### config.mk
export PLATFORM = ihp-sg13g2
export DESIGN_NAME = mips_mc_control
export DESIGN_NICKNAME = d
export VERILOG_FILES = /design/src/rtl/mips_mc_control.sv
export SDC_FILE = /design/constraint.sdc
export NUM_CORES = 1
export LEC_CHECK = 0
export ABC_AREA = 0
export BUFFER_PORTS_ARGS = -buffer_cell sg13g2_buf_4
export CAP_MARGIN = 40
export CORE_AREA = 18 18 81 84
export DETAILED_ROUTE_END_ITERATION = 10
export DIE_AREA = 0 0 99 102
export SYNTH_ARGS = -nofsm -noshare
export SYNTH_HDL_FRONTEND = slang
export SYNTH_SLANG_ARGS = --single-unit
### constraint.sdc
create_clock -name clk -period 0.8 [get_ports clk]
set_input_delay 0.08 -clock clk [delete_from_list [all_inputs] [get_ports clk]]
set_output_delay 0.08 -clock clk [all_outputs]
set_load 0.005 [all_outputs]
### src/rtl/mips_mc_control.sv
// Multicycle MIPS control unit: sequences FETCH/DECODE/EXEC/WB(/ST_DUMMY)
// and drives every datapath enable and mux select from the current state.
// Optional build macro: MIPS_CTRL_JUMP_EN adds the j (opcode 0x02) instruction;
// without it, opcode 0x02 is decoded as illegal.
module mips_mc_control #(
    parameter int STATE_WIDTH = 4,
    parameter int ALUOP_WIDTH = 4
) (
    input  logic                   clk,
    input  logic                   reset,
    input  logic [5:0]             opcode,
    input  logic [5:0]             funct,
    input  logic                   zero,
    output logic                   pc_write,
    output logic                   iord,
    output logic                   mem_write,
    output logic                   ir_write,
    output logic                   reg_dst,
    output logic                   mem_to_reg,
    output logic                   reg_write,
    output logic [1:0]             alu_src_a,
    output logic [2:0]             alu_src_b,
    output logic [ALUOP_WIDTH-1:0] alu_op,
    output logic                   alu_out_we,
    output logic [1:0]             pc_src,
    output logic                   illegal_op,
    output logic [STATE_WIDTH-1:0] count_state
);

    typedef enum logic [STATE_WIDTH-1:0] {
        IDLE     = STATE_WIDTH'(0),
        FETCH    = STATE_WIDTH'(1),
        DECODE   = STATE_WIDTH'(2),
        EXEC     = STATE_WIDTH'(3),
        WB       = STATE_WIDTH'(4),
        ST_DUMMY = STATE_WIDTH'(5)
    } state_t;

    localparam logic [ALUOP_WIDTH-1:0] OP_ADD = ALUOP_WIDTH'(0);
    localparam logic [ALUOP_WIDTH-1:0] OP_SUB = ALUOP_WIDTH'(1);
    localparam logic [ALUOP_WIDTH-1:0] OP_AND = ALUOP_WIDTH'(2);
    localparam logic [ALUOP_WIDTH-1:0] OP_OR  = ALUOP_WIDTH'(3);
    localparam logic [ALUOP_WIDTH-1:0] OP_SLT = ALUOP_WIDTH'(4);
    localparam logic [ALUOP_WIDTH-1:0] OP_SLL = ALUOP_WIDTH'(5);
    localparam logic [ALUOP_WIDTH-1:0] OP_SRL = ALUOP_WIDTH'(6);
    localparam logic [ALUOP_WIDTH-1:0] OP_LUI = ALUOP_WIDTH'(7);

    state_t state;

    logic                   is_r, r_ok, r_shift;
    logic [ALUOP_WIDTH-1:0] r_aop;
    logic                   is_addi, is_andi, is_ori, is_lui, is_lw, is_sw;
    logic                   is_beq, is_bne, is_j, i_alu, supported;

    // Instruction class decode straight from the IR fields
    always_comb begin
        r_ok    = 1'b1;
        r_shift = 1'b0;
        r_aop   = OP_ADD;
        case (funct)
            6'h20:   r_aop = OP_ADD;
            6'h22:   r_aop = OP_SUB;
            6'h24:   r_aop = OP_AND;
            6'h25:   r_aop = OP_OR;
            6'h2A:   r_aop = OP_SLT;
            6'h00:   begin r_aop = OP_SLL; r_shift = 1'b1; end
            6'h02:   begin r_aop = OP_SRL; r_shift = 1'b1; end
            default: r_ok = 1'b0;
        endcase
        is_r    = (opcode == 6'h00);
        is_addi = (opcode == 6'h08);
        is_andi = (opcode == 6'h0C);
        is_ori  = (opcode == 6'h0D);
        is_lui  = (opcode == 6'h0F);
        is_lw   = (opcode == 6'h23);
        is_sw   = (opcode == 6'h2B);
        is_beq  = (opcode == 6'h04);
        is_bne  = (opcode == 6'h05);
`ifdef MIPS_CTRL_JUMP_EN
        is_j    = (opcode == 6'h02);
`else
        is_j    = 1'b0;
`endif
        i_alu     = is_addi | is_andi | is_ori | is_lui;
        supported = (is_r & r_ok) | i_alu | is_lw | is_sw | is_beq | is_bne | is_j;
    end

    // State sequencing; reset abandons any instruction in flight
    always_ff @(posedge clk or negedge reset) begin
        if (!reset) begin
            state <= IDLE;
        end else begin
            case (state)
                IDLE:     state <= FETCH;
                FETCH:    state <= DECODE;
                DECODE:   state <= supported ? EXEC : FETCH;
                EXEC:     state <= is_j ? FETCH : WB;
                WB:       state <= is_sw ? ST_DUMMY : FETCH;
                ST_DUMMY: state <= FETCH;
                default:  state <= IDLE;
            endcase
        end
    end

    // Outputs decoded from state alone (plus the IR fields it holds). They are
    // not flopped: the branch PC write must follow the same-cycle zero flag and
    // illegal_op depends on the IR loaded on the edge entering DECODE.
    // Because IDLE decodes to all-zero, async reset clears every strobe at once.
    always_comb begin
        pc_write   = 1'b0;
        iord       = 1'b0;
        mem_write  = 1'b0;
        ir_write   = 1'b0;
        reg_dst    = 1'b0;
        mem_to_reg = 1'b0;
        reg_write  = 1'b0;
        alu_src_a  = 2'd0;
        alu_src_b  = 3'd0;
        alu_op     = OP_ADD;
        alu_out_we = 1'b0;
        pc_src     = 2'd0;
        illegal_op = 1'b0;
        case (state)
            FETCH: begin
                ir_write  = 1'b1;
                pc_write  = 1'b1;
                alu_src_b = 3'd1;
            end
            DECODE: begin
                alu_src_b  = 3'd4;
                alu_out_we = 1'b1;
                illegal_op = ~supported;
            end
            EXEC: begin
                if (is_r) begin
                    alu_src_a  = r_shift ? 2'd2 : 2'd1;
                    alu_op     = r_aop;
                    alu_out_we = 1'b1;
                end else if (is_beq | is_bne) begin
                    alu_src_a = 2'd1;
                    alu_op    = OP_SUB;
                    pc_src    = 2'd1;
                    pc_write  = is_beq ? zero : ~zero;
                end else if (is_j) begin
                    pc_write = 1'b1;
                    pc_src   = 2'd2;
                end else begin
                    alu_src_a  = 2'd1;
                    alu_out_we = 1'b1;
                    alu_src_b  = (is_andi | is_ori | is_lui) ? 3'd3 : 3'd2;
                    if (is_andi)     alu_op = OP_AND;
                    else if (is_ori) alu_op = OP_OR;
                    else if (is_lui) alu_op = OP_LUI;
                end
            end
            WB: begin
                if (is_r) begin
                    reg_write = 1'b1;
                    reg_dst   = 1'b1;
                end else if (i_alu) begin
                    reg_write = 1'b1;
                end else if (is_lw) begin
                    iord       = 1'b1;
                    mem_to_reg = 1'b1;
                    reg_write  = 1'b1;
                end else if (is_sw) begin
                    iord      = 1'b1;
                    mem_write = 1'b1;
                end
            end
            ST_DUMMY: iord = 1'b1;
            default: ;
        endcase
    end

    assign count_state = state;

endmodule

After elaboration in Yosys (flattened, before gate mapping):

Index checks and enable logic that the tools add are counted.

* equality and inequality tests: 19
* muxes and demuxes: 49
* bitwise logic cells: 14
* reductions and logical operators: 6

Operators with widths (number)
* 6-bit equality test, second input constant: 7
* 1-bit two-way mux: 30
* 6-bit by 4-bit equality test with 1-bit output, second input constant: 4
* 3-bit case mux with 6 select lines: 1
* 3-bit two-way mux: 5
* 3-bit case mux with 5 select lines: 1
* 6-bit by 3-bit equality test with 1-bit output, second input constant: 2
* 6-bit logical NOT: 2
* 2-bit two-way mux: 6
* 1-bit OR: 11
* 3-bit case mux with 3 select lines: 1
* 4-bit by 2-bit equality test with 1-bit output, second input constant: 2
* 4-bit by 3-bit equality test with 1-bit output, second input constant: 2
* 4-bit two-way mux: 2
* 7-bit OR reduction: 1
* 6-bit by 2-bit equality test with 1-bit output, second input constant: 1
* 1-bit case mux with 2 select lines: 3
* 4-bit by 1-bit equality test with 1-bit output, second input constant: 1
* 4-bit logical NOT: 1
* 2-bit OR reduction: 2
* 1-bit NOT: 2
* 1-bit AND: 1

* register bits: 4
* bits of input ports: 15
* output and inout port bits: 24
* word-level logic and storage cells: 89

Depth between registers and ports, before layout:

Gate-level depths: netlist of the first run.

* depth after elaboration: 11
* gate-level depth with buffers: 5
* mapped depth without buffers: 4

Worst setup path before layout of the first run:

Ideal clock, no wire load.

* kind: register to register
* start: register state[1] (netlist: count_state[1])
* end: register state[2] (netlist: count_state[2])
* library setup time: 117 ps
* data arrival time: 694 ps
* required time: 683 ps
* slack: -11 ps
* stages on the path, launching flop included: 6
* path buffers: 1
* clock period less this slack: 811 ps
* path through: dfrbpq_1 > buf_4 > nand2b_1 > nor3_2 > and3_1 > a21o_1

* longest elaborated chain between the ends: 3
* elaborated cells between the ends (all ways): 8
* classes of those cells: eq/ne: 5; mux: 1; reduce/logical: 2

RTL lines
* start: declaration: line 48 `state_t state;`
* start signal: assignment: line 96 `DECODE: state <= supported ? EXEC : FETCH;`
* start signal: assignment: line 97 `EXEC: state <= is_j ? FETCH : WB;`
* start signal: assignment: line 98 `WB: state <= is_sw ? ST_DUMMY : FETCH;`
* 4-bit by 3-bit equality test with 1-bit output or 4-bit logical NOT (tied branches): line 93 `case (state)`
* 2-bit OR reduction (no source line)
* 3-bit case mux with 5 select lines *: line 93

Mark *: on every way between the ends. The rest lies on a longest branch, timed or not.

Worst setup path in the final report of the first run:

* start: register state[0] (netlist: count_state[0])
* end: output illegal_op

* longest elaborated chain between the ends: 2

RTL lines
* 4-bit by 2-bit equality test with 1-bit output: line 123 `case (state)`
* 1-bit two-way mux: line 123
* end: declaration: line 26 `output logic illegal_op,`

Every way passes these cells.

==> run metrics, run 1 <==
Req. time, crit path about 0.72 ns; xor/xnor share of the synthesized area roughly 1.4%; largest family of logic cells by synthesized area simple AND/OR/NAND/NOR gates; Synthesis Warnings 1; Finished Cell Area 0.00209 sq mm; GPL Wtd Cong about 0.53; Clock Sink Count 3; max-slew violations 0; shortest period the worst path allows around 0.94 ns; CP delay by family, top buffers and inverters; CTS Hold Bufs 0; placement row count 17; die width around 99 microns; Routed WL 3510 microns; area leader, netlist dfrbpq_1; final core utilization a little over half; Final Worst Setup Slack -0.138 ns; CTS HTree Levels 1; Setup TNS -1.63 ns; max-cap viol count 0; port bufs 35; pin count of the biggest net entering global routing 9; core area around 0.0040 sq mm; leak pwr about 0.14 uW; max reg flops 3; Final Setup Violations 19; Worst VDD drop 0.0108 V; Metal2 WL 1980 microns; Synth area leaders dfrbpq_1, a21oi_1, nor2_1, a21o_1, nand2b_1; # nets final 186; most common cell in the netlist nor2_1; simple-gate area share of the yosys netlist between 50% and 60%; clk slew on worst S/H paths approximately 0.03 ns; CP endpoint kind output port; Compound-Gate Fraction of Synth Area ~21%; clk buf depth 2; Synth Flop Type dfrbpq_1; DRC violations left 0; max_slew headroom a little over nine tenths; CTS tree done; I/O pins 39; crit path max fanout 4; max-fanout violation count 0; Highest Clock Rate roughly 1100 MHz; initial detailed-routing violation count 53; P per Cell Area about 900 mW/mm^2; RR Endpoint count_state[2]; Post-DP Area ~0.0017 sq mm; post-synthesis cell count between 90 and 100; GRT Util Overall 4.83%; Post-synth top cells nor2_1, a21oi_1, inv_1; slew of the pin with the lowest slew margin around 0.15 ns; via count ~850; Synth Area per Inst 10.7 sq um; total power 1860 uW; R2R cell count 6; failing checks setup timing; Fill cells around 250; worst hold path class in -> async; share of cells above drive strength 1 46.5%; fin crit share 117%; Distinct cells, synth 29; post-synthesis mux area share roughly 1.8%; critical path type reg -> out; max incr delay on CP between 0.15 and 0.2 ns; wire per inst approximately 21 microns; First-pass DRT Iterations 4; Most Frequent Cell on Critical Path buf_4; final hold viol count 0; Yosys reg bits 3; Metal4 routed WL between 40 and 50 microns; CP Buf/Inv Count 4; synthesized area 0.00103 sq mm; register area share after synthesis 14.3%; master cell of the clock root buffer buf_2; worst slack at placement -0.102 ns; Final Skew between 0.005 and 0.006 ns; initial antenna violation count 0; top cell type's share of synthesized area 14.3%; n_taps 0; critical path launch point type register; antenna cells 0; Arr. time, crit path ~0.86 ns; worst r2r src count_state[0]; RSZ-0062 raised after global routing true; vias per cell 5.01; die area between 0.01 and 0.015 sq mm; antenna viol nets, final 0; CP Cell Sequence buf_4, buf_8, nor2_2, nand2_2, inv_2, and3_1, buf_4; HPWL Detailed between 2000 and 3000 microns; worst reg2reg setup slack -0.09 ns; die height 102 microns; Congestion Overflow GR 0; cts bufs inserted 3; synth-to-layout area growth 104%; DR WL Metal3 1480 microns; slowest cell on the critical path dfrbpq_2; initial core utilization 25.6%; outcome complete, but fails checks; Worst-Skew Late Latency approximately 0.13 ns; first-pass GRT wire length 5470 microns; via count of the first global-routing pass around 880
power breakdown:
part / total (uW) / internal [uW] / switching [uW]
clock network: 124 / 76.8 / 47.3
logic: 1390 / 862 / 530
registers: 345 / 313 / 32.8
how the worst max path moves through the flow:
stage	from	to	slack, ns	cells after the start
3_3_place_gp	opcode[3]	alu_src_a[1]	-0.09	5
4_1_cts	count_state[0]	alu_op[1]	-0.11	5
2_1_floorplan	count_state[1]	count_state[2]	-0.01	5
6_report	count_state[0]	illegal_op	-0.14	7
5_1_grt	count_state[0]	illegal_op	-0.19	7
3_5_place_dp	opcode[3]	alu_src_a[1]	-0.10	5
cells by family (layout without fill, tap and decap cells):
group                  Yosys count  in the layout
AO/OA/AOI/OAI                   22             22
multiplexers                     1              1
buffers and inverters           14             86
XOR/XNOR                         1              1
other                            1              3
flip-flops                       3              3
AND/OR/NAND/NOR                 54             54
cells in the final DEF (no fill, tap or decap), types with 2 or more instances in the layout:
cell       n
o21ai_1    5
nand3_1    6
a21oi_2    5
nor3_2     2
a21oi_1    6
nand2_2    2
nor2b_1    3
buf_2     13
dfrbpq_2   3
buf_4     26
nor2_2     7
buf_8     13
nand2_1    3
and2_1     6
inv_2      3
nor2_1     5
inv_1      6
buf_1     24
or4_1      2
nand2b_1   7
tielo      3
or2_1      2
a21o_1     5
metrics by stage:
| step | cells | hold WS [ns] |
|---|---|---|
| 3_5_place_dp | 159 | 0.267 |
| 6_report | 170 | 0.128 |
| 2_1_floorplan | 98 | 0.177 |
| 3_3_place_gp | 159 | 0.261 |
| 4_1_cts | 166 | 0.129 |
| 5_1_grt | 170 | 0.120 |
routing by layer:
layer   up-vias  track usage (%)  part of all wire, %
Metal5        -                0                    0
Metal4        0                0                  1.2
Metal3       12             6.99                   42
Metal2      368             12.9                   56
Metal1      472                -                    -
final cells by class:
type / instances / area, sq um / area share (%)
tie cells: 3 / 21.8 / 1.04
flip-flops and latches: 3 / 152 / 7.30
clock buffers: 3 / 27.2 / 1.30
repair buffers: 74 / 994 / 47.7
clock inverters: 1 / 5.44 / 0.261
inverters: 8 / 49.0 / 2.35
multi-input cells: 78 / 836 / 40.1
timing repair:
| action | 4_1_cts | 5_1_grt |
|---|---|---|
| pin swaps | 11 | 13 |
| gates resized for setup | 19 | 29 |
| endpoints found under the setup margin | 18 | 20 |
| setup buffers | 4 | 4 |
| hold endpoints to repair | 0 | 0 |
| cloned | 0 | 0 |
Note: power is estimated with default switching activity, not from simulation.
==> run 2, diff against run 1 <==
==> constraint.sdc (replaced) <==
create_clock -name clk -period 0.8 [get_ports clk]
set_input_delay 0.16 -clock clk [delete_from_list [all_inputs] [get_ports clk]]
set_output_delay 0.16 -clock clk [all_outputs]
set_load 0.005 [all_outputs]
==> run 2 against run 1 <==
Against the previous run:
- the flow still finishes with violations (setup timing)
- clock power up 6%
- worst setup slack worse by 0.13 ns
- die area unchanged
- total power up 8.1%
- cell count grew 7.6%
- count of clock-buffer cells in the layout did not move
- non-clock buffer count up 13
- clock skew fell by 0.0013 ns
- critical path depth fell by 1
- combinational power increased by 10%
- sequential power barely moved
- critical endpoint is now reg_dst
- highest routed layer unchanged
==> run metrics, run 2 (synthesized netlist as in run 1, its figures left out) <==
P per Cell Area about 830 mW/mm^2; register cell area after layout 152 sq um; final hold viol count 0; CTS Hold Bufs 0; first-pass GRT wire length a little under 6000 microns; shortest period the worst path allows 1.07 ns; worst hold path class in -> async; initial core utilization between 20% and 30%; Clock power frac under 10%; max reg flops 3; Hold Slack 0.200 ns; master cell of the clock root buffer buf_2; Switching Share around a third; failing checks setup timing; Arr. time, crit path just over 0.9 ns; RSZ-0062 raised after global routing true; CP endpoint kind output port; Metal4 routed WL 44 microns; fin crit share 134%; I/O pins 39; initial antenna violation count 0; crit path max fanout 4; Worst VDD drop 0.0220 V; die width slightly below 100 microns; top layer in use Metal4; clk buf depth 2; leak pwr 0.130 uW; P_sw around 650 uW; Comb pwr share approximately 76%; Most Frequent Cell on Critical Path buf_8; max-fanout violation count 0; placement row count 17; max incr delay on CP between 0.2 and 0.25 ns; most frequent cells in the layout buf_1, buf_8, buf_4; synth-to-layout area growth 136%; Req. time, crit path 0.64 ns; critical path launch point type input port; core area approximately 0.004 sq mm; Final Skew roughly 0.004 ns; CTS tree done; GPL Wtd Cong roughly 0.55; Metal2 WL approximately 2200 microns; cts bufs inserted 3; share of cells above drive strength 1 between 40% and 50%; max-slew violations 0; max_slew headroom approximately 94%; sequential power share roughly 17%; n_taps 0; vias per cell approximately 5; initial detailed-routing violation count 50; CTS HTree Levels 1; outcome complete, but fails checks; GRT Util Overall 5.19%; Highest Clock Rate just over 900 MHz; CP Cell Sequence buf_16, or3_1, buf_8, nor4_2, and2_1, buf_8; slowest cell on the critical path or3_1; total power 2010 uW; # nets final 199; Int Power around 1400 uW; via count roughly 900; wire per inst 20.7 microns; Clock Sink Count 3; Worst-Skew Late Latency around 0.14 ns; port bufs 35; Final Worst Setup Slack -0.273 ns; Congestion Overflow GR 0; die height between 100 and 150 microns; antenna viol nets, final 0; Multi-input gate area between 800 and 900 sq um; antenna cells 0; Routed WL ~3800 microns; First-pass DRT Iterations 4; DR WL Metal3 around 1600 microns; slew of the pin with the lowest slew margin approximately 0.15 ns; Fill cells 219; HPWL Detailed 2960 microns; max-cap viol count 0; Final Setup Violations 19; die area between 0.01 and 0.015 sq mm; clk slew on worst S/H paths 0.03 ns; critical path type in -> out; most common cell after layout, fill and taps aside buf_1; DRC violations left 0; pin count of the biggest net entering global routing 9; via count of the first global-routing pass 949
## run 2: cell count changes in the layout (fill, tap and decap cells not counted), sizes merged
cell | previous run | this run
buf | 77 | 90
## run 2: path summary, 6_finish.rpt
| path | from | to | slack, ns | cells past startpoint |
|---|---|---|---|---|
| max | opcode[2] | reg_dst | -0.27 | 6 |
| min | reset | count_state[2] | 0.20 | 1 |
| max reg2reg | count_state[1] | count_state[2] | -0.09 | 5 |
| min reg2reg | count_state[1] | count_state[0] | 0.38 | 2 |
| max in group asynchronous | reset | count_state[0] | 0.58 | 1 |
| min in group clk | count_state[1] | count_state[0] | 0.38 | 2 |
## run 2: power by group through the flow
stage | registers [uW] | logic, uW | clock network, uW
finish | 348 | 1530 | 131
floorplan | 353 | 346 | 0
global route | 358 | 1670 | 149
CTS | 336 | 1190 | 126
detailed placement | 334 | 1050 | 0
global placement | 332 | 1030 | 0
## run 2: timing repair
action / in CTS / in global routing
gates resized for setup: 21 / 49
setup endpoints to repair: 20 / 22
pin swaps: 17 / 26
setup buffers: 7 / 6
## run 2: cell type report
class	count	share of cell area, %
Clock buffer	3	1.13
Clock inverter	1	0.225
Inverter	8	1.95
Multi-Input combinational cell	78	36.2
Sequential cell	3	6.31
Tie cell	3	0.902
Timing Repair Buffer	87	53.3
## run 2: layer usage
layer / global-route usage, % / vias to the layer above
Metal1: - / 496
Metal2: 13.7 / 401
Metal5: 0 / -
Metal3: 7.66 / 14
Metal4: 0 / 0
## run 2: critical path: cells and delay by family
| family | cells | cell delay [ns] |
|---|---|---|
| and+or+nand+nor | 3 | 0.50 |
| buffers and inverters | 3 | 0.25 |
## run 2: through the flow
stage                     cell area [sq um]  instances  worst slack (ns)  util (%)  setup TNS (ns)
after detailed placement               1850        173            -0.256      46.2           -3.54
final                                  2410        183            -0.273      60.2           -3.63
after global placement                 1850        173            -0.234      46.2           -3.37
after CTS                              2040        183            -0.234      50.8           -3.59
after global routing                   2410        183            -0.326      60.2           -4.87
after floorplan                        1040         98           -0.0373         -          -0.164
